The PDK used here is IHP SG13G2 with a modified .lib file: the timing, capacitance and power values were changed, while the .lef, .gds and wire RC files are unchanged. All results below are for the modified .lib, and differ from what the original PDK gives.

File: src/rtl/layer_schedule_ctrl.sv
// layer_schedule_ctrl: walks buffer layers in order, streaming each loaded layer's read addresses to compute
module layer_schedule_ctrl #(
  parameter int NUM_LAYERS = 8,
  parameter int ADDR_WIDTH = 16
) (
  input  logic                    clk,
  input  logic                    rst_n,
  input  logic                    cfg_wr_en,
  input  logic [2:0]              cfg_layer_id,
  input  logic [ADDR_WIDTH-3:0]   cfg_len,
  input  logic                    load_done,
  input  logic [2:0]              load_layer_id,
  input  logic                    start,
  input  logic [3:0]              num_layers,
  output logic                    busy,
  output logic                    seq_done,
  output logic [2:0]              active_layer,
  output logic [ADDR_WIDTH-1:0]   rd_addr,
  output logic                    rd_valid,
  input  logic                    rd_ready,
  output logic                    rd_last,
  output logic                    layer_start,
  input  logic                    compute_done,
  output logic [NUM_LAYERS-1:0]   loaded_mask,
  output logic                    cfg_err
);
  localparam int LW = ADDR_WIDTH - 2;
  localparam logic [LW-1:0] MAX_LEN = LW'(2 ** (ADDR_WIDTH - 3));
  typedef enum logic [2:0] {IDLE, WAIT_LOAD, STREAM, DRAIN, DONE} state_t;
  state_t state, nxt;
  logic [2:0] cur;
  logic [3:0] n, n_start;
  logic [LW-1:0] addr, len_cur;
  logic [LW-1:0] len [NUM_LAYERS];
  logic [NUM_LAYERS-1:0] loaded, clr_mask, set_mask;
  logic last_n, skip, go, step, drop;
  assign len_cur = len[cur];
  assign last_n = {1'b0, cur} == n - 4'd1;
  assign n_start = num_layers > 4'd8 ? 4'd8 : num_layers;
  assign skip = state == WAIT_LOAD && len_cur == '0;
  assign go = state == WAIT_LOAD && len_cur != '0 && loaded[cur];
  assign step = skip || (state == DRAIN && compute_done);
  assign drop = busy && cfg_layer_id == cur;
  assign clr_mask = step ? NUM_LAYERS'(1) << cur : '0;
  assign set_mask = load_done ? NUM_LAYERS'(1) << load_layer_id : '0;
  assign loaded_mask = loaded;
  always_ff @(posedge clk) state <= !rst_n ? IDLE : nxt;
  always_comb begin
    nxt = state;
    case (state)
      IDLE:      nxt = start ? (n_start == 4'd0 ? DONE : WAIT_LOAD) : IDLE;
      WAIT_LOAD: nxt = skip ? (last_n ? DONE : WAIT_LOAD) : go ? STREAM : WAIT_LOAD;
      STREAM:    nxt = rd_ready && rd_last ? DRAIN : STREAM;
      DRAIN:     nxt = compute_done ? (last_n ? DONE : WAIT_LOAD) : DRAIN;
      default:   nxt = IDLE;
    endcase
  end
  always_comb begin
    busy = state != IDLE;
    seq_done = state == DONE;
    rd_valid = state == STREAM;
    rd_last = rd_valid && addr == len_cur - LW'(1);
    rd_addr = ADDR_WIDTH'(addr);
    active_layer = cur;
  end
  // addr returns to zero on the final handshake, so it is always 0 outside STREAM
  always_ff @(posedge clk) begin
    if (!rst_n) begin
      cur <= '0;
      n <= '0;
      addr <= '0;
      loaded <= '0;
      layer_start <= 1'b0;
      cfg_err <= 1'b0;
      for (int i = 0; i < NUM_LAYERS; i++) len[i] <= '0;
    end else begin
      if (state == IDLE && start) begin
        cur <= '0;
        n <= n_start;
      end else if (step && !last_n) cur <= cur + 3'd1;
      if (rd_valid && rd_ready) addr <= rd_last ? '0 : addr + LW'(1);
      loaded <= (loaded & ~clr_mask) | set_mask;
      layer_start <= go;
      cfg_err <= cfg_wr_en && drop;
      if (cfg_wr_en && !drop) len[cfg_layer_id] <= cfg_len > MAX_LEN ? MAX_LEN : cfg_len;
    end
  end
endmodule

File: config.mk
export PLATFORM = ihp-sg13g2
export DESIGN_NAME = layer_schedule_ctrl
export DESIGN_NICKNAME = d
export VERILOG_FILES = /design/src/rtl/layer_schedule_ctrl.sv
export SDC_FILE = /design/constraint.sdc
export NUM_CORES = 1
export LEC_CHECK = 0
export BUFFER_PORTS_ARGS = -buffer_cell sg13g2_buf_2
export CORE_MARGIN = 20
export CORE_UTILIZATION = 54
export DETAILED_ROUTE_END_ITERATION = 8
export LIB_FILES = /design/modified/sg13g2_stdcell_typ_1p20V_25C.lib
export PLACE_DENSITY = 0.77
export SETUP_SLACK_MARGIN = 0.1
export SYNTH_ARGS = -nofsm -noshare
export SYNTH_HDL_FRONTEND = slang
export SYNTH_SLANG_ARGS = --single-unit
File: constraint.sdc
create_clock -name clk -period 2.8 [get_ports clk]
set_input_delay 0.56 -clock clk [delete_from_list [all_inputs] [get_ports clk]]
set_output_delay 0.56 -clock clk [all_outputs]
set_load 0.005 [all_outputs]
File: ihp-sg13g2_excerpts/config.mk
# Excerpt of ihp-sg13g2/config.mk
# The design's config.mk overrides what is set with ?=.
export DONT_USE_CELLS += \
sg13g2_lgcp_1 \
sg13g2_sighold \
sg13g2_slgcp_1 \
sg13g2_dfrbp_2
export CORE_MARGIN ?= 17.5
export PLACE_DENSITY ?= 0.65
export MIN_ROUTING_LAYER    ?= Metal2
export MAX_ROUTING_LAYER    ?= Metal5
File: ihp-sg13g2_excerpts/tech.lef
# Excerpt of ihp-sg13g2/lef/sg13g2_tech.lef
LAYER Metal2
  TYPE ROUTING ;
  DIRECTION VERTICAL ;
  PITCH 0.48 ;
  WIDTH 0.20 ;
END Metal2
LAYER Metal3
  TYPE ROUTING ;
  DIRECTION HORIZONTAL ;
  PITCH 0.42 ;
  WIDTH 0.20 ;
END Metal3
LAYER Metal4
  TYPE ROUTING ;
  DIRECTION VERTICAL ;
  PITCH 0.48 ;
  WIDTH 0.20 ;
END Metal4
LAYER Metal5
  TYPE ROUTING ;
  DIRECTION HORIZONTAL ;
  PITCH 0.42 ;
  WIDTH 0.20 ;
END Metal5
# Excerpt of ihp-sg13g2/lef/sg13g2_stdcell.lef
SITE CoreSite
  CLASS CORE ;
  SIZE 0.48 BY 3.78 ;
END CoreSite
File: ihp-sg13g2_excerpts/setRC.tcl
# Excerpt of ihp-sg13g2/setRC.tcl
# Resistance in kohm and capacitance in pF, per um of wire. Final timing uses extracted values instead.
set_layer_rc -layer Metal2 -resistance 2.53519E-03 -capacitance 1.69121E-04
set_layer_rc -layer Metal3 -resistance 1.54329E-03 -capacitance 1.82832E-04
set_layer_rc -layer Metal4 -resistance 6.31424E-04 -capacitance 1.66454E-04
set_layer_rc -layer Metal5 -resistance 6.84051E-04 -capacitance 8.57431E-05
set_wire_rc -signal -resistance 2.07259E-03 -capacitance 1.73072E-04
set_wire_rc -clock -resistance 2.48603E-03 -capacitance 1.44812E-04
File: ihp-sg13g2_excerpts/modified/cells.lib
/* modified .lib: these are not the original PDK's values */
/* An excerpt, not the whole library; the values are the modified ones that the flow read. Cells:
   for some kinds of gate, the type with the most total area after synthesis of the first run. It
   also covers part of the worst setup path after layout of the first run. Some of that path's arcs
   have their delay table, with only the index points near the path's slews and loads. Where several
   tables fit an arc's edges, the slowest sets its delay; tables that set no delay on this path are
   left out. Further tables are examples, with their first few index points only. Other cells,
   attributes and tables are omitted. */
/* /design/modified/sg13g2_stdcell_typ_1p20V_25C.lib (modified) */
library (sg13g2_stdcell_typ_1p20V_25C) {
  delay_model : table_lookup;
  capacitive_load_unit (1,pf);
  leakage_power_unit : "1pW";
  time_unit : "1ns";
  voltage_unit : "1V";
  nom_voltage : 1.2;
  power_lut_template (POWER_7x7ds1) {
    variable_1 : input_transition_time;
    variable_2 : total_output_net_capacitance;
  }
  lu_table_template (TIMING_DELAY_7x7ds1) {
    variable_1 : input_net_transition;
    variable_2 : total_output_net_capacitance;
  }
  power_lut_template (passive_POWER_7x1ds1) {
    variable_1 : input_transition_time;
  }
  cell (sg13g2_a21oi_1) {
    area : 9.072;
    cell_leakage_power : 78.9891;
    pin (Y) {
      direction : "output";
      function : "!((A1*A2)+B1)";
    }
    pin (A1) {
      direction : "input";
      capacitance : 0.00262211;
    }
    pin (A2) {
      direction : "input";
      capacitance : 0.00265306;
    }
    pin (B1) {
      direction : "input";
      capacitance : 0.00250411;
    }
  }
  cell (sg13g2_a22oi_1) {
    area : 10.8486;
    pin (Y) {
      direction : "output";
      function : "!((A1*A2)+(B1*B2))";
      timing () {
        related_pin : "A1";
        timing_sense : negative_unate;
        timing_type : combinational;
        when : "(A2 * B1)";
        cell_rise (TIMING_DELAY_7x7ds1) {
          index_1 ("0.0186, 0.0966");
          index_2 ("0.001, 0.0234, 0.039");
          values ( \
            "0.0800314, 0.274614, 0.408097", \
            "0.121401, 0.323907, 0.457942" \
          );
        }
      }
    }
    pin (A1) {
      direction : "input";
      capacitance : 0.00270014;
    }
    pin (A2) {
      direction : "input";
      capacitance : 0.00269325;
    }
    pin (B1) {
      direction : "input";
      capacitance : 0.00264295;
    }
    pin (B2) {
      direction : "input";
      capacitance : 0.00262339;
    }
  }
  cell (sg13g2_and4_1) {
    area : 14.5152;
    cell_leakage_power : 127.604;
    pin (X) {
      direction : "output";
      function : "(A*B*C*D)";
      timing () {
        related_pin : "B";
        timing_sense : positive_unate;
        timing_type : combinational;
        cell_rise (TIMING_DELAY_7x7ds1) {
          index_1 ("0.0966, 0.174");
          index_2 ("0.001, 0.0234");
          values ( \
            "0.227717, 0.34879", \
            "0.261812, 0.385004" \
          );
        }
      }
    }
    pin (A) {
      direction : "input";
      capacitance : 0.00191951;
    }
    pin (B) {
      direction : "input";
      capacitance : 0.00202159;
    }
    pin (C) {
      direction : "input";
      capacitance : 0.00201786;
    }
    pin (D) {
      direction : "input";
      capacitance : 0.00202431;
    }
  }
  cell (sg13g2_buf_1) {
    area : 7.2576;
    cell_leakage_power : 112.523;
    pin (X) {
      direction : "output";
      function : "A";
    }
    pin (A) {
      direction : "input";
      capacitance : 0.00201442;
    }
  }
  cell (sg13g2_buf_8) {
    area : 23.5872;
    pin (X) {
      direction : "output";
      function : "A";
      timing () {
        related_pin : "A";
        timing_sense : positive_unate;
        timing_type : combinational;
        cell_rise (TIMING_DELAY_7x7ds1) {
          index_1 ("0.0966, 0.174");
          index_2 ("0.001, 0.1872");
          values ( \
            "0.122719, 0.21968", \
            "0.154942, 0.254475" \
          );
        }
      }
    }
    pin (A) {
      direction : "input";
      capacitance : 0.00762354;
    }
  }
  cell (sg13g2_dfrbpq_1) {
    area : 48.9888;
    cell_leakage_power : 296.099;
    pin (Q) {
      direction : "output";
      function : "IQ";
    }
    pin (CLK) {
      direction : "input";
      capacitance : 0.00235423;
      internal_power () {
        rise_power (passive_POWER_7x1ds1) {
          index_1 ("0.0186, 0.0966, 0.174");
          values ( \
            "0.0192214, 0.0185493, 0.0185952" \
          );
        }
      }
    }
    pin (D) {
      direction : "input";
      capacitance : 0.00120668;
    }
    pin (RESET_B) {
      direction : "input";
      capacitance : 0.00432366;
    }
    ff (IQ,IQN) {
      clear : "RESET_B'";
      clocked_on : "CLK";
      next_state : "D";
    }
  }
  cell (sg13g2_dfrbpq_2) {
    area : 50.8032;
    pin (Q) {
      direction : "output";
      function : "IQ";
      timing () {
        related_pin : "CLK";
        timing_sense : non_unate;
        timing_type : rising_edge;
        cell_rise (TIMING_DELAY_7x7ds1) {
          index_1 ("0.0186, 0.0966");
          index_2 ("0.001, 0.0468, 0.078");
          values ( \
            "0.278015, 0.397147, 0.469455", \
            "0.340346, 0.459463, 0.531716" \
          );
        }
      }
    }
    pin (CLK) {
      direction : "input";
      capacitance : 0.0023622;
    }
    pin (D) {
      direction : "input";
      capacitance : 0.00120979;
    }
    pin (RESET_B) {
      direction : "input";
      capacitance : 0.00436111;
    }
    ff (IQ,IQN) {
      clear : "RESET_B'";
      clocked_on : "CLK";
      next_state : "D";
    }
  }
  cell (sg13g2_inv_1) {
    area : 5.4432;
    cell_leakage_power : 56.7029;
    pin (Y) {
      direction : "output";
      function : "!(A)";
      timing () {
        related_pin : "A";
        timing_sense : negative_unate;
        timing_type : combinational;
        cell_rise (TIMING_DELAY_7x7ds1) {
          index_1 ("0.0186, 0.0966, 0.174");
          index_2 ("0.001, 0.0234");
          values ( \
            "0.0187139, 0.0772562", \
            "0.0362484, 0.115915", \
            "0.045008, 0.146537" \
          );
        }
      }
    }
    pin (A) {
      direction : "input";
      capacitance : 0.00278143;
    }
  }
  cell (sg13g2_mux4_1) {
    area : 38.1024;
    cell_leakage_power : 320.833;
    pin (X) {
      direction : "output";
      function : "(A0*(!S0*!S1))+(A1*(S0*!S1))+(A2*(!S0*S1))+(A3*(S0*S1))";
      timing () {
        related_pin : "S0";
        timing_sense : negative_unate;
        timing_type : combinational;
        when : "(A2 * !A3 * S1)";
        cell_fall (TIMING_DELAY_7x7ds1) {
          index_1 ("0.0186, 0.0966, 0.174");
          index_2 ("0.001, 0.0234");
          values ( \
            "0.220164, 0.31163", \
            "0.264904, 0.356211", \
            "0.293444, 0.384652" \
          );
        }
      }
    }
    pin (A0) {
      direction : "input";
      capacitance : 0.00255981;
    }
    pin (A1) {
      direction : "input";
      capacitance : 0.00253896;
    }
    pin (A2) {
      direction : "input";
      capacitance : 0.00255857;
    }
    pin (A3) {
      direction : "input";
      capacitance : 0.00261539;
    }
    pin (S0) {
      direction : "input";
      capacitance : 0.00758888;
    }
    pin (S1) {
      direction : "input";
      capacitance : 0.00461661;
    }
  }
  cell (sg13g2_nand3_1) {
    area : 9.072;
    cell_leakage_power : 85.4411;
    pin (Y) {
      direction : "output";
      function : "!(A*B*C)";
      timing () {
        related_pin : "C";
        timing_sense : negative_unate;
        timing_type : combinational;
        cell_fall (TIMING_DELAY_7x7ds1) {
          index_1 ("0.0186, 0.0966, 0.174");
          index_2 ("0.001, 0.0234");
          values ( \
            "0.0720104, 0.242566", \
            "0.104445, 0.281941", \
            "0.12586, 0.315231" \
          );
        }
      }
      internal_power () {
        related_pin : "C";
        rise_power (POWER_7x7ds1) {
          index_1 ("0.0186, 0.0966, 0.174");
          index_2 ("0.001, 0.0234, 0.039");
          values ( \
            "0.00305016, 0.00306562, 0.00301424", \
            "0.00277482, 0.00292725, 0.00291973", \
            "0.00285249, 0.0028541, 0.00289532" \
          );
        }
      }
    }
    pin (A) {
      direction : "input";
      capacitance : 0.00302376;
    }
    pin (B) {
      direction : "input";
      capacitance : 0.00315996;
    }
    pin (C) {
      direction : "input";
      capacitance : 0.00312813;
    }
  }
  cell (sg13g2_nor3_2) {
    area : 16.3296;
    cell_leakage_power : 200.567;
    pin (Y) {
      direction : "output";
      function : "!(A+B+C)";
      timing () {
        related_pin : "A";
        timing_sense : negative_unate;
        timing_type : combinational;
        cell_rise (TIMING_DELAY_7x7ds1) {
          index_1 ("0.0186, 0.0966, 0.174");
          index_2 ("0.001, 0.0468");
          values ( \
            "0.064933, 0.255297", \
            "0.0882481, 0.28074", \
            "0.102091, 0.300955" \
          );
        }
      }
    }
    pin (A) {
      direction : "input";
      capacitance : 0.00570209;
    }
    pin (B) {
      direction : "input";
      capacitance : 0.00569428;
    }
    pin (C) {
      direction : "input";
      capacitance : 0.00551613;
    }
  }
  cell (sg13g2_o21ai_1) {
    area : 9.072;
    cell_leakage_power : 132.972;
    pin (Y) {
      direction : "output";
      function : "!((A1+A2)*B1)";
      timing () {
        related_pin : "A1";
        timing_sense : negative_unate;
        timing_type : combinational;
        cell_rise (TIMING_DELAY_7x7ds1) {
          index_1 ("0.0186, 0.0966, 0.174");
          index_2 ("0.001, 0.0234, 0.039");
          values ( \
            "0.0882308, 0.295188, 0.436899", \
            "0.12586, 0.337962, 0.480047", \
            "0.150327, 0.37457, 0.517175" \
          );
        }
      }
      internal_power () {
        related_pin : "B1";
        rise_power (POWER_7x7ds1) {
          index_1 ("0.0186, 0.0966, 0.174");
          index_2 ("0.001, 0.0234");
          values ( \
            "0.00184697, 0.00240706", \
            "0.00167971, 0.00214965", \
            "0.00184142, 0.00199189" \
          );
        }
      }
    }
    pin (A1) {
      direction : "input";
      capacitance : 0.00357384;
    }
    pin (A2) {
      direction : "input";
      capacitance : 0.00354104;
    }
    pin (B1) {
      direction : "input";
      capacitance : 0.00340221;
    }
  }
  cell (sg13g2_or3_1) {
    area : 12.7008;
    cell_leakage_power : 121.923;
    pin (X) {
      direction : "output";
      function : "(A+B+C)";
      timing () {
        related_pin : "A";
        timing_sense : positive_unate;
        timing_type : combinational;
        cell_rise (TIMING_DELAY_7x7ds1) {
          index_1 ("0.0186, 0.0966");
          index_2 ("0.001, 0.0234, 0.039");
          values ( \
            "0.108455, 0.222091, 0.295524", \
            "0.177143, 0.291441, 0.364807" \
          );
        }
      }
    }
    pin (A) {
      direction : "input";
      capacitance : 0.00262017;
    }
    pin (B) {
      direction : "input";
      capacitance : 0.00255291;
    }
    pin (C) {
      direction : "input";
      capacitance : 0.00242711;
    }
  }
  cell (sg13g2_tiehi) {
    area : 7.2576;
    cell_leakage_power : 54.5821;
    pin (L_HI) {
      direction : "output";
      function : "1";
    }
  }
  cell (sg13g2_xnor2_1) {
    area : 14.5152;
    pin (Y) {
      direction : "output";
      function : "!(A^B)";
      timing () {
        related_pin : "B";
        timing_sense : non_unate;
        timing_type : combinational;
        cell_rise (TIMING_DELAY_7x7ds1) {
          index_1 ("0.0186, 0.0966");
          index_2 ("0.001, 0.0234");
          values ( \
            "0.0782524, 0.299149", \
            "0.125229, 0.35893" \
          );
        }
      }
    }
    pin (A) {
      direction : "input";
      capacitance : 0.00607153;
    }
    pin (B) {
      direction : "input";
      capacitance : 0.00549537;
    }
  }
  cell (sg13g2_xor2_1) {
    area : 14.5152;
    cell_leakage_power : 120.131;
    pin (X) {
      direction : "output";
      function : "(A^B)";
    }
    pin (A) {
      direction : "input";
      capacitance : 0.00620489;
    }
    pin (B) {
      direction : "input";
      capacitance : 0.00554646;
    }
  }
}
(results with the modified .lib)
The excerpt's cells in the synthesized netlist of the first run
- instances and area (cell type ; count ; total area (µm²)):
    dfrbpq_1 ; 149 ; 7299.3
    o21ai_1 ; 129 ; 1170.3
    nand3_1 ; 128 ; 1161.2
    mux4_1 ; 29 ; 1105.0
    buf_1 ; 56 ; 406.4
    xor2_1 ; 17 ; 246.8
    xnor2_1 ; 14 ; 203.2
    nor3_2 ; 12 ; 196.0
    a21oi_1 ; 16 ; 145.2
    buf_8 ; 4 ; 94.3
    inv_1 ; 17 ; 92.5
    or3_1 ; 7 ; 88.9
    and4_1 ; 5 ; 72.6
    a22oi_1 ; 5 ; 54.2
    tiehi ; 1 ; 7.3
    other types (19) ; 175 ; 1914.2
    all cells ; 764 ; 14257.4

Cell delays on the worst setup path of the routed design of the first run
With extracted wires. A load is pins plus wire; the timer also models wire resistance, so a delay can differ from the table's value at that load.
- kind: reg2out
- launch clock arrival: 0.4791 ns
- arc by arc (cell type ; pins ; edges ; wire delay to the input (ns) ; input slew (ns) ; load (pF) ; arc delay (ns) ; arrival at the output (ns)):
    dfrbpq_2 ; CLK->Q ; rise->rise ; 0.0000 ; 0.0319 ; 0.0269 ; 0.3559 ; 0.8350
    buf_8 ; A->X ; rise->rise ; 0.0002 ; 0.1094 ; 0.0412 ; 0.1487 ; 0.9839
    mux4_1 ; S0->X ; rise->fall ; 0.0013 ; 0.0477 ; 0.0102 ; 0.2743 ; 1.2596
    mux2_1 ; A1->X ; fall->fall ; 0.0002 ; 0.0667 ; 0.0146 ; 0.1833 ; 1.4430
    xnor2_1 ; B->Y ; fall->rise ; 0.0003 ; 0.0778 ; 0.0084 ; 0.1901 ; 1.6334
    buf_2 ; A->X ; rise->rise ; 0.0001 ; 0.1829 ; 0.0179 ; 0.1921 ; 1.8256
    nand3_1 ; C->Y ; rise->fall ; 0.0002 ; 0.0678 ; 0.0082 ; 0.1483 ; 1.9741
    mux2_1 ; A0->X ; fall->fall ; 0.0001 ; 0.1254 ; 0.0031 ; 0.1636 ; 2.1378
    a22oi_1 ; A1->Y ; fall->rise ; 0.0000 ; 0.0427 ; 0.0062 ; 0.1385 ; 2.2763
    and4_1 ; B->X ; rise->rise ; 0.0001 ; 0.1390 ; 0.0088 ; 0.2891 ; 2.5655
    buf_2 ; A->X ; rise->rise ; 0.0001 ; 0.0874 ; 0.0090 ; 0.1330 ; 2.6986
- data arrival time: 2.6988 ns
- data required time: 2.2400 ns
- path slack: -0.4588 ns

(results with the modified .lib)
==> summary.md, run 1 <==
| Metric | Value |
|---|---|
| Maximum number of pins on one net before global-route repair | `17` |
| Yosys warns | `1` |
| Most frequent cells in the layout | `tiehi (149), dfrbpq_1 (146), o21ai_1 (129)` |
| CTS sink cnt | `149` |
| Worst-margin pin slew | `547 ps` |
| Worst reg-to-reg setup slack | `-440 ps` |
| Post-cts hold buffer count | `0` |
| Post-Route Skew | `9.08 ps` |
| Metal2 WL | `14700 microns` |
| Number of port buffers | `61` |
| Wire length on Metal3 | `12200 microns` |
| Slew margin rel. | `0.782` |
| Hold slack final | `319 ps` |
| Failing checks | `fanout limit, setup timing` |
| Final ANT Viol Nets | `0` |
| WS Path Type | `flop to output port` |
| Min-Delay Path Depth | `2` |
| Mapped Cells | `764` |
| Synth area leaders | `dfrbpq_1 (51%), o21ai_1 (8.2%), nand3_1 (8.1%)` |
| Clock Latency Late Sink | `490 ps` |
| Final Instance Area | `18100 sq um` |
| CTS root buffer | `buf_8` |
| Std cell rows | `42` |
| Clock period minus final worst setup slack | `3260 ps` |
| DRC Markers | `0` |
| # diodes | `0` |
| Fin crit share | `1.16` |
| Vias | `6502` |
| IO Count | `64` |
| Fill cells | `1156` |
| Die height | `202 microns` |
| Sequential share of the synthesized area | `0.512` |
| Fin. max-slew vios | `0` |
| Total CTS buffers | `49` |
| Area after DPL | `16100 sq um` |
| Final net count | `1108` |
| Clock-pin slew on the worst setup and hold paths | `30 ps` |
| CTS H-Tree Depth | `5` |
| Layout area overhead | `27.0%` |
| Critical Path Source Type | `flop` |
| Syn avg cell area | `18.7 sq um` |
| Final Wtd Congestion | `0.551` |
| Main synth FF type | `dfrbpq_1` |
| Setup tns final | `-6730 ps` |
| R2R depth | `19` |
| Yosys cell types | `34` |
| Largest buffer count on any clock path | `3` |
| Final Hold Vio Count | `0` |
| DRT Wirelength | `27600 microns` |
| P_leak | `548 nW` |
| Share of cells above drive strength 1 | `0.177` |
| Core area | `25800 sq um` |
| Status | `finished with violations` |
| Yosys reg bits | `149` |
| PnR worst setup slack | `-459 ps` |
| Metal4 wire length | `730 microns` |
| CTS tree | `built` |
| Max-fanout violation count | `1` |
| Vias in the first global route | `6645` |
| Tapcells | `0` |
| Worst hold path type | `input pin to flop` |
| Critical path capture point type | `output port` |
| Total power | `0.00852 W` |
| Max Fclk | `307 MHz` |
| Initial Utilization | `0.554` |
| WP data arrival | `2700 ps` |
| Worst endpoint required time | `2240 ps` |
| Post-synth top area cell | `dfrbpq_1` |
| Synth top area share | `0.512` |
| Crit Path Max Fanout | `4` |
| Gr usage total | `0.0900` |
| Vias per inst | `5.99` |
| DR iter-0 viols | `383` |
| Max VDD drop | `8.73 mV` |
| Dpl hpwl | `20400 microns` |
| P per Cell Area | `471 nW/um^2` |
| Die X | `202 microns` |
| Max-Cap Viols | `0` |
| Most common cell after layout, fill and taps aside | `tiehi` |
| Pre-CTS setup slack | `-21.7 ps` |
| Initial antenna violation count | `0` |
| Cell Area, Synth | `14300 sq um` |
| Avg WL per Cell | `25.5 microns` |
| Unrepaired setup endpoints after global routing | `yes` |
| Final setup fails | `16` |
| Global-route wire length before repair | `43500 microns` |
| DIE AREA | `41000 sq um` |
| Drt first pass iters | `4` |
| GRT overflow | `0` |
==> cell usage after synthesis (all sizes together) (3+ instances only) <==
library cell,n
and3,3
or2,8
nor2b,9
buf,71
nand4,9
o21ai,129
nand3,128
and2,3
nor2,20
nor3,29
a21oi,16
nor4,7
and4,5
xor2,17
mux4,29
inv,17
a22oi,5
xnor2,14
nand3b,9
nand2,42
nand2b,9
mux2,23
or3,7
dfrbpq,149
==> logic make-up (layout without fill, tap and decap cells) <==
group                  Yosys count  count (layout)  share of synthesized area
AND/OR/NAND/NOR                289             289                      0.191
XOR/XNOR                        31              31                     0.0316
other                            2             151                    0.00102
buffers and inverters           88             261                     0.0585
multiplexers                    52              52                      0.107
AO/OA/AOI/OAI                  153             153                     0.0989
flip-flops                     149             149                      0.512
==> cell type report <==
type,instances,area (sq um),share of cell area
sequential,149,7300,0.404
multi-input combinational,525,6170,0.341
timing repair buffer,184,1830,0.101
clock buffer,60,1600,0.0886
tie,151,1100,0.0605
inverter,17,92.5,0.00511
==> worst paths after layout <==
kind                             endpoint      start
worst min register to register  len[6][2]  len[6][2]
worst min-delay path              cfg_err  cfg_wr_en
worst max register to register   addr[12]       flop
worst max-delay path              rd_last       flop
==> report_power, final <==
part	switching (W)	internal [W]
Clock	0.000680	0.00235
Combinational	0.000161	0.000227
Sequential	0.0000166	0.00508
==> state kept, by name, indices dropped and copies added, names as in the netlist, named ones only <==
signal        cells
active_layer      3
addr             14
cfg_err           1
layer_start       1
len             112
loaded_mask       8
n                 4
state             3
==> worst max-delay path, cell delays in order (launching register included) <==
cell      delay [ps]
dfrbpq_2         360
buf_8            150
mux4_1           270
mux2_1           180
xnor2_1          190
buf_2            190
nand3_1          150
mux2_1           160
a22oi_1          140
and4_1           290
buf_2            130
==> metrics by stage <==
stage,std cells,utilization
4_1_cts,1079,0.695
2_1_floorplan,913,-
3_5_place_dp,998,0.624
3_3_place_gp,998,0.624
6_report,1086,0.703
5_1_grt,1086,0.703
==> metal layers <==
metal,part of all wire,track usage,up-vias
Metal1,-,-,3389
Metal2,0.53,0.226,2974
Metal3,0.44,0.142,139
Metal4,0.026,0.000644,0
Metal5,0,0,-
==> repair_timing <==
item,4_1_cts,5_1_grt
pin swaps,19,21
resized for setup,21,22
setup endpoints to repair,24,28
setup buffers,22,7
Note: power is estimated with default switching activity, not from simulation.
==> inputs of run 2 (changes only) <==
--- a/config.mk
+++ b/config.mk
@@ -7,10 +7,11 @@
 export LEC_CHECK = 0
 export BUFFER_PORTS_ARGS = -buffer_cell sg13g2_buf_2
 export CORE_MARGIN = 20
-export CORE_UTILIZATION = 54
+export CORE_UTILIZATION = 45
 export DETAILED_ROUTE_END_ITERATION = 8
 export LIB_FILES = /design/modified/sg13g2_stdcell_typ_1p20V_25C.lib
-export PLACE_DENSITY = 0.77
+export PLACE_DENSITY = 0.66
+export REMOVE_ABC_BUFFERS = 1
 export SETUP_SLACK_MARGIN = 0.1
 export SYNTH_ARGS = -nofsm -noshare
 export SYNTH_HDL_FRONTEND = slang
(results with the modified .lib)
==> run 2 against run 1 <==
- the flow still finishes with violations (fanout limit, setup timing)
- via count fell by 3.6%
- power fell by 0.21%
- global-route usage decreased by 1.2 points
- largest cell class unchanged
- highest routed layer unchanged
- combinational power is 4% lower
- count of clock-buffer cells in the layout did not move
- core utilization is 12 points lower
- critical endpoint unchanged
- setup slack better by 33 ps
- non-clock buffer count down 4
- sequential share of layout area is 0.38 points higher
==> summary.md, run 2 (same netlist as run 1, synthesis figures left out) <==
| Metric | Value |
|---|---|
| Die X | `218 microns (was 202 microns)` |
| # diodes | `0 (unchanged)` |
| Storage cell area | `7300 sq um (about the same)` |
| Failing checks | `fanout limit, setup timing (unchanged)` |
| Slowest cell on crit path | `mux4_1 (was dfrbpq_2)` |
| Dpl hpwl | `20900 microns (was 20400 microns)` |
| Share of cells above drive strength 1 | `0.159 (was 0.177)` |
| Post-Route Skew | `6.33 ps (was 9.08 ps)` |
| IO Count | `64 (unchanged)` |
| Critical path buffers and inverters | `4 (was 3)` |
| Critical path depth | `10 (unchanged)` |
| Max-fanout violation count | `1 (unchanged)` |
| Critical path's top delay family | `buffers and inverters (was multiplexers)` |
| Critical path capture point type | `output port (unchanged)` |
| Vias in the first global route | `6578 (was 6645)` |
| Final Hold Vio Count | `0 (unchanged)` |
| Fill cells | `1622 (was 1156)` |
| WP data arrival | `2670 ps (was 2700 ps)` |
| Number of port buffers | `61 (unchanged)` |
| Total power | `0.00850 W (was 0.00852 W)` |
| CP max stage delay | `360 ps (about the same)` |
| Worst Setup EP | `rd_last (unchanged)` |
| R2R depth | `14 (was 19)` |
| CTS root buffer | `buf_8 (unchanged)` |
| Status | `finished with violations (unchanged)` |
| Maximum number of pins on one net before global-route repair | `17 (unchanged)` |
| Wire length on Metal3 | `12500 microns (was 12200 microns)` |
| GRT overflow | `0 (unchanged)` |
| Metal4 wire length | `253 microns (was 730 microns)` |
| Worst reg2reg endpoint | `loaded_mask[1] (was addr[12])` |
| CP Cell Sequence | `buf_8 -> buf_1 -> mux4_1 -> buf_1 -> xor2_1 -> a21oi_1 -> nand4_1 -> nor3_1 -> and4_1 -> buf_2 (was buf_8 -> mux4_1 -> mux2_1 -> xnor2_1 -> buf_2 -> nand3_1 -> mux2_1 -> a22oi_1 -> and4_1 -> buf_2)` |
| DR iter-0 viols | `265 (was 383)` |
| Vias per inst | `5.79 (was 5.99)` |
| PnR worst setup slack | `-425 ps (was -459 ps)` |
| Unrepaired setup endpoints after global routing | `yes (unchanged)` |
| Std cell rows | `46 (was 42)` |
| Die height | `218 microns (was 202 microns)` |
| Drt first pass iters | `4 (unchanged)` |
| Final Wtd Congestion | `0.510 (was 0.551)` |
| Critical Path Source Type | `flop (unchanged)` |
| Slew margin rel. | `0.761 (was 0.782)` |
| Worst hold path type | `input pin to flop (unchanged)` |
| CTS H-Tree Depth | `5 (unchanged)` |
| Global-route wire length before repair | `43300 microns (was 43500 microns)` |
| Initial antenna violation count | `0 (unchanged)` |
| Worst-margin pin slew | `600 ps (was 547 ps)` |
| Multi-input logic area | `6150 sq um (was 6170 sq um)` |
| Final net count | `1104 (was 1108)` |
| Tapcells | `0 (unchanged)` |
| Worst endpoint required time | `2240 ps (about the same)` |
| Clock-pin slew on the worst setup and hold paths | `30 ps (about the same)` |
| Metal2 WL | `14700 microns (about the same)` |
| Avg WL per Cell | `25.4 microns (was 25.5 microns)` |
| Fin. max-slew vios | `0 (unchanged)` |
| Gr usage total | `0.0776 (was 0.0900)` |
| Post-cts hold buffer count | `0 (unchanged)` |
| Max-Cap Viols | `0 (unchanged)` |
| Vias | `6265 (was 6502)` |
| Core area | `30900 sq um (was 25800 sq um)` |
| DIE AREA | `47500 sq um (was 41000 sq um)` |
| P_leak | `844 nW (was 548 nW)` |
| Most common cell after layout, fill and taps aside | `tiehi (unchanged)` |
| Max Used Layer | `Metal4 (unchanged)` |
| Largest buffer count on any clock path | `3 (unchanged)` |
| Max VDD drop | `3.94 mV (was 8.73 mV)` |
| Max Fclk | `310 MHz (was 307 MHz)` |
| Min-Delay Path Depth | `5 (was 2)` |
| Initial Utilization | `0.462 (was 0.554)` |
| Critical Path Most Common Cell | `buf_1` |
| Crit Path Max Fanout | `8 (was 4)` |
| Most frequent cells in the layout | `tiehi (149), dfrbpq_1 (147), o21ai_1 (129) (was tiehi (149), dfrbpq_1 (146), o21ai_1 (129))` |
| Total CTS buffers | `49 (unchanged)` |
| CTS tree | `built (unchanged)` |
| Final ANT Viol Nets | `0 (unchanged)` |
| Clock period minus final worst setup slack | `3230 ps (was 3260 ps)` |
| Max reg flops | `112 (unchanged)` |
| Fin crit share | `1.15 (was 1.16)` |
| P per Cell Area | `474 nW/um^2 (was 471 nW/um^2)` |
| DRC Markers | `0 (unchanged)` |
| Final setup fails | `1 (was 16)` |
| DRT Wirelength | `27500 microns (was 27600 microns)` |
| Register with the most flip-flops | `len (unchanged)` |
| CTS sink cnt | `149 (unchanged)` |
| Layout area overhead | `25.7% (was 27.0%)` |
| Clock Latency Late Sink | `490 ps (about the same)` |
| Final Util | `0.581 (was 0.703)` |
| WS Path Type | `flop to output port (unchanged)` |
| Worst reg-to-reg setup slack | `60 ps (was -440 ps)` |
## run 2: cell count changes in the layout (fill, tap and decap cells not counted), moves of 2 or more
cell | previous run | this run
nor3_1 | 14 | 16
buf_2 | 93 | 82
buf_4 | 0 | 2
nor3_2 | 15 | 13
buf_1 | 82 | 93
mux2_2 | 5 | 3
buf_8 | 52 | 47
mux2_1 | 18 | 20
## run 2: per-stage QoR
stage          area [sq um]  instances  setup TNS [ps]  hold slack, ps  worst slack [ps]
3_5_place_dp          16100       1010            -296             466             -56.6
5_1_grt               17900       1082           -1880             353              -619
2_1_floorplan         14600        842          -17570             433              -692
6_report              17900       1082            -425             372              -425
3_3_place_gp          16100       1010            -183             456             -40.0
4_1_cts               17800       1073            -460             348              -460
## run 2: worst min path at each step
stage	startpoint	to	slack [ps]
after floorplan	len[1][10]	len[1][10]	430
after global placement	len[2][6]	len[2][6]	460
after detailed placement	len[0][5]	len[0][5]	470
after CTS	num_layers[3]	n[0]	350
after global routing	num_layers[1]	n[1]	350
final	num_layers[2]	n[2]	370
## run 2: layer usage
metal | vias to the layer above | track usage
Metal1 | 3380 | -
Metal2 | 2827 | 0.186
Metal3 | 58 | 0.130
Metal4 | 0 | 0.000463
Metal5 | - | 0
## run 2: timing repair
item,in CTS,in global routing
resized for setup,16,11
pin swaps,3,22
setup buffers,3,9
endpoints found under the setup margin,26,29
## run 2: power by group
group          internal (W)  switching (W)
logic              0.000214       0.000159
clock network       0.00235       0.000678
registers           0.00508      0.0000161
## run 2: cell type report
class                   count  area share
clock buffers              60      0.0895
inverters                  17     0.00516
multi-input cells         525       0.343
flip-flops and latches    149       0.407
tie cells                 151      0.0611
repair buffers            180      0.0936
## run 2: worst register-to-register path: stages, from the launching register on
cell and delay, ps:
dfrbpq_2 330, buf_8 140, buf_2 150, mux4_1 270
mux2_2 190, nor3_2 130, nand4_1 160, buf_2 170
buf_1 110, o21ai_1 140, buf_2 180, nand2b_1 130
buf_2 150, o21ai_1 140, a21oi_1 120
==> inputs of run 3 (changes only) <==
--- a/config.mk
+++ b/config.mk
@@ -6,11 +6,12 @@
 export NUM_CORES = 1
 export LEC_CHECK = 0
 export BUFFER_PORTS_ARGS = -buffer_cell sg13g2_buf_2
+export CORE_ASPECT_RATIO = 0.8
 export CORE_MARGIN = 20
 export CORE_UTILIZATION = 45
 export DETAILED_ROUTE_END_ITERATION = 8
 export LIB_FILES = /design/modified/sg13g2_stdcell_typ_1p20V_25C.lib
-export PLACE_DENSITY = 0.66
+export PLACE_DENSITY = 0.63
 export REMOVE_ABC_BUFFERS = 1
 export SETUP_SLACK_MARGIN = 0.1
 export SYNTH_ARGS = -nofsm -noshare
==> constraint.sdc (replaced) <==
create_clock -name clk -period 4.1 [get_ports clk]
set_input_delay 0.82 -clock clk [delete_from_list [all_inputs] [get_ports clk]]
set_output_delay 0.82 -clock clk [all_outputs]
set_load 0.005 [all_outputs]
(results with the modified .lib)
==> run 3 against run 2 <==
- the run ends with fanout limit unresolved
- die area grew 0.19%
- design area shrank 3.0%
- global-route usage shrank 0.17 points
- non-clock buffer count shrank 42
- hold slack gained 110 ps
- final cell count shrank 3.9%
- via count shrank 1.6%
- count of clock-buffer cells in the layout is the same
- clock power shrank 32%
- combinational power shrank 36%
==> summary.md, run 3 (same netlist as run 1, synthesis figures left out) <==
| Metric | Value |
|---|---|
| Status | `finished with violations (unchanged)` |
| Failing checks | `fanout limit (was fanout limit, setup timing)` |
| Maximum number of pins on one net before global-route repair | `17 (unchanged)` |
| Critical path capture point type | `output port (unchanged)` |
| Area after DPL | `15700 sq um (was 16100 sq um)` |
| Register with the most flip-flops | `len (unchanged)` |
| Max reg flops | `112 (unchanged)` |
| Clock Latency Late Sink | `480 ps (was 490 ps)` |
| DRC Markers | `0 (unchanged)` |
| CTS H-Tree Depth | `5 (unchanged)` |
| Setup tns final | `0 ps (was -425 ps)` |
| Post-cts hold buffer count | `0 (unchanged)` |
| NetSw | `0.000579 W (was 0.000853 W)` |
| Clk pwr share | `0.357 (about the same)` |
| Core area | `30800 sq um (was 30900 sq um)` |
| Total CTS buffers | `49 (unchanged)` |
| Critical Path Source Type | `flop (unchanged)` |
| Reg power frac | `0.602 (was 0.600)` |
| Slew margin rel. | `0.765 (was 0.761)` |
| Avg WL per Cell | `26.5 microns (was 25.4 microns)` |
| Global-route wire length before repair | `42300 microns (was 43300 microns)` |
| Final setup fails | `0 (was 1)` |
| Vias in the first global route | `6485 (was 6578)` |
| Final Util | `0.565 (was 0.581)` |
| # diodes | `0 (unchanged)` |
| DR iter-0 viols | `280 (was 265)` |
| Final Hold Vio Count | `0 (unchanged)` |
| Crit Path Max Fanout | `8 (unchanged)` |
| IO Count | `64 (unchanged)` |
| Die height | `199 microns (was 218 microns)` |
| Final net count | `1062 (was 1104)` |
| Post-Route Skew | `6.61 ps (was 6.33 ps)` |
| Initial Utilization | `0.463 (was 0.462)` |
| Final Instance Area | `17400 sq um (was 17900 sq um)` |
| WP data arrival | `2930 ps (was 2670 ps)` |
| Slowest cell on crit path | `dfrbpq_2 (was mux4_1)` |
| GRT overflow | `0 (unchanged)` |
| WS Path Type | `flop to output port (unchanged)` |
| DRT Wirelength | `27600 microns (was 27500 microns)` |
| Fin crit share | `0.914` |
| Max-Cap Viols | `0 (unchanged)` |
| Final ANT Viol Nets | `0 (unchanged)` |
| Layout area overhead | `22.0% (was 25.7%)` |
| Fin. max-slew vios | `0 (unchanged)` |
| Worst-margin pin slew | `588 ps (was 600 ps)` |
| P_leak | `857 nW (was 844 nW)` |
| CP max stage delay | `440 ps (was 360 ps)` |
| Drt first pass iters | `6 (was 4)` |
| Most frequent cells in the layout | `tiehi (149), dfrbpq_1 (146), o21ai_1 (129) (was tiehi (149), dfrbpq_1 (147), o21ai_1 (129))` |
| Std cell rows | `41 (was 46)` |
| DIE AREA | `47600 sq um (was 47500 sq um)` |
| CTS sink cnt | `149 (unchanged)` |
| Unrepaired setup endpoints after global routing | `no (was yes)` |
| Vias per inst | `5.93 (was 5.79)` |
| Number of port buffers | `61 (unchanged)` |
| Total power | `0.00579 W (was 0.00850 W)` |
| Final Wtd Congestion | `0.489 (was 0.510)` |
| Worst hold path type | `flop to flop (was input pin to flop)` |
| Die X | `239 microns (was 218 microns)` |
| Dpl hpwl | `20700 microns (was 20900 microns)` |
| Worst endpoint required time | `3280 ps (was 2240 ps)` |
| Clock-pin slew on the worst setup and hold paths | `30 ps (about the same)` |
| Largest buffer count on any clock path | `3 (unchanged)` |
| Initial antenna violation count | `0 (unchanged)` |
| Max Fclk | `267 MHz` |
| Most common cell after layout, fill and taps aside | `tiehi (unchanged)` |
| Tapcells | `0 (unchanged)` |
| Vias | `6163 (was 6265)` |
| Critical path buffers and inverters | `2 (was 4)` |
| Critical path's top delay family | `simple AND/OR/NAND/NOR gates (was buffers and inverters)` |
| Gr usage total | `0.0760 (was 0.0776)` |
| Max VDD drop | `4.34 mV (was 3.94 mV)` |
| Max-fanout violation count | `1 (unchanged)` |
| Fill cells | `1675 (was 1622)` |
| Int Power | `0.00521 W (was 0.00765 W)` |
| Sw Ratio | `0.0999 (was 0.100)` |
| Share of cells above drive strength 1 | `0.141 (was 0.159)` |
| CTS root buffer | `buf_8 (unchanged)` |
| Hold slack final | `482 ps (was 372 ps)` |
| CTS tree | `built (unchanged)` |
| CP Cell Sequence | `buf_2 -> mux4_1 -> mux2_1 -> xnor2_1 -> or3_1 -> mux2_1 -> a22oi_1 -> and4_1 -> buf_2 (was buf_8 -> buf_1 -> mux4_1 -> buf_1 -> xor2_1 -> a21oi_1 -> nand4_1 -> nor3_1 -> and4_1 -> buf_2)` |
| P per Cell Area | `333 nW/um^2 (was 474 nW/um^2)` |
| Comb power frac | `0.041 (was 0.044)` |
| Clock period minus final worst setup slack | `3750 ps` |
==> run 3: what timing repair did <==
action,4_1_cts,5_1_grt
resized for setup,5,2
cloned,0,0
endpoints found under the setup margin,1,1
setup buffers,2,4
pin swaps,1,1
==> run 3: worst reg2reg max path: cells and delay by family, from the launching register on <==
family / cells / stage delay (ps)
compound gates: 1 / 190
xor+xnor: 1 / 280
buf+inv: 3 / 790
flops: 1 / 430
mux: 3 / 520
simple gates: 3 / 900
==> run 3: final cells by class <==
class                           count  area (sq um)  share of cell area
Multi-Input combinational cell    525          6120               0.352
Tie cell                          151          1100              0.0630
Inverter                           17          92.5             0.00532
Timing Repair Buffer              138          1180              0.0678
Sequential cell                   149          7300               0.420
Clock buffer                       60          1600              0.0922
==> run 3: routing by layer <==
layer	up-vias	global-route usage	routed length (microns)
Metal4	0	0	332
Metal2	2801	0.176	14400
Metal5	-	0	0
Metal3	68	0.132	12800
Metal1	3294	-	-
==> run 3: path summary, 6_finish.rpt <==
kind,from,endpoint,slack (ps),cells past startpoint
hold / removal,len[5][3],len[5][3],480,2
hold reg to reg,len[5][3],len[5][3],480,2
setup reg to reg,flop,addr[1],770,11
setup / recovery,flop,rd_last,350,9
==> run 3: through the flow <==
step | instances | worst slack, ps
final | 1040 | 353
after global routing | 1040 | 169
after CTS | 1036 | 189
after detailed placement | 974 | 461
after global placement | 974 | 523
after floorplan | 842 | 377
==> run 3: power groups by stage <==
stage                     clock network [W]  registers (W)  logic (W)
after floorplan                           0        0.00352   0.000165
after global placement                    0        0.00352   0.000231
after detailed placement                  0        0.00352   0.000232
after CTS                           0.00209        0.00348   0.000235
after global routing                0.00216        0.00348   0.000257
final                               0.00207        0.00348   0.000238
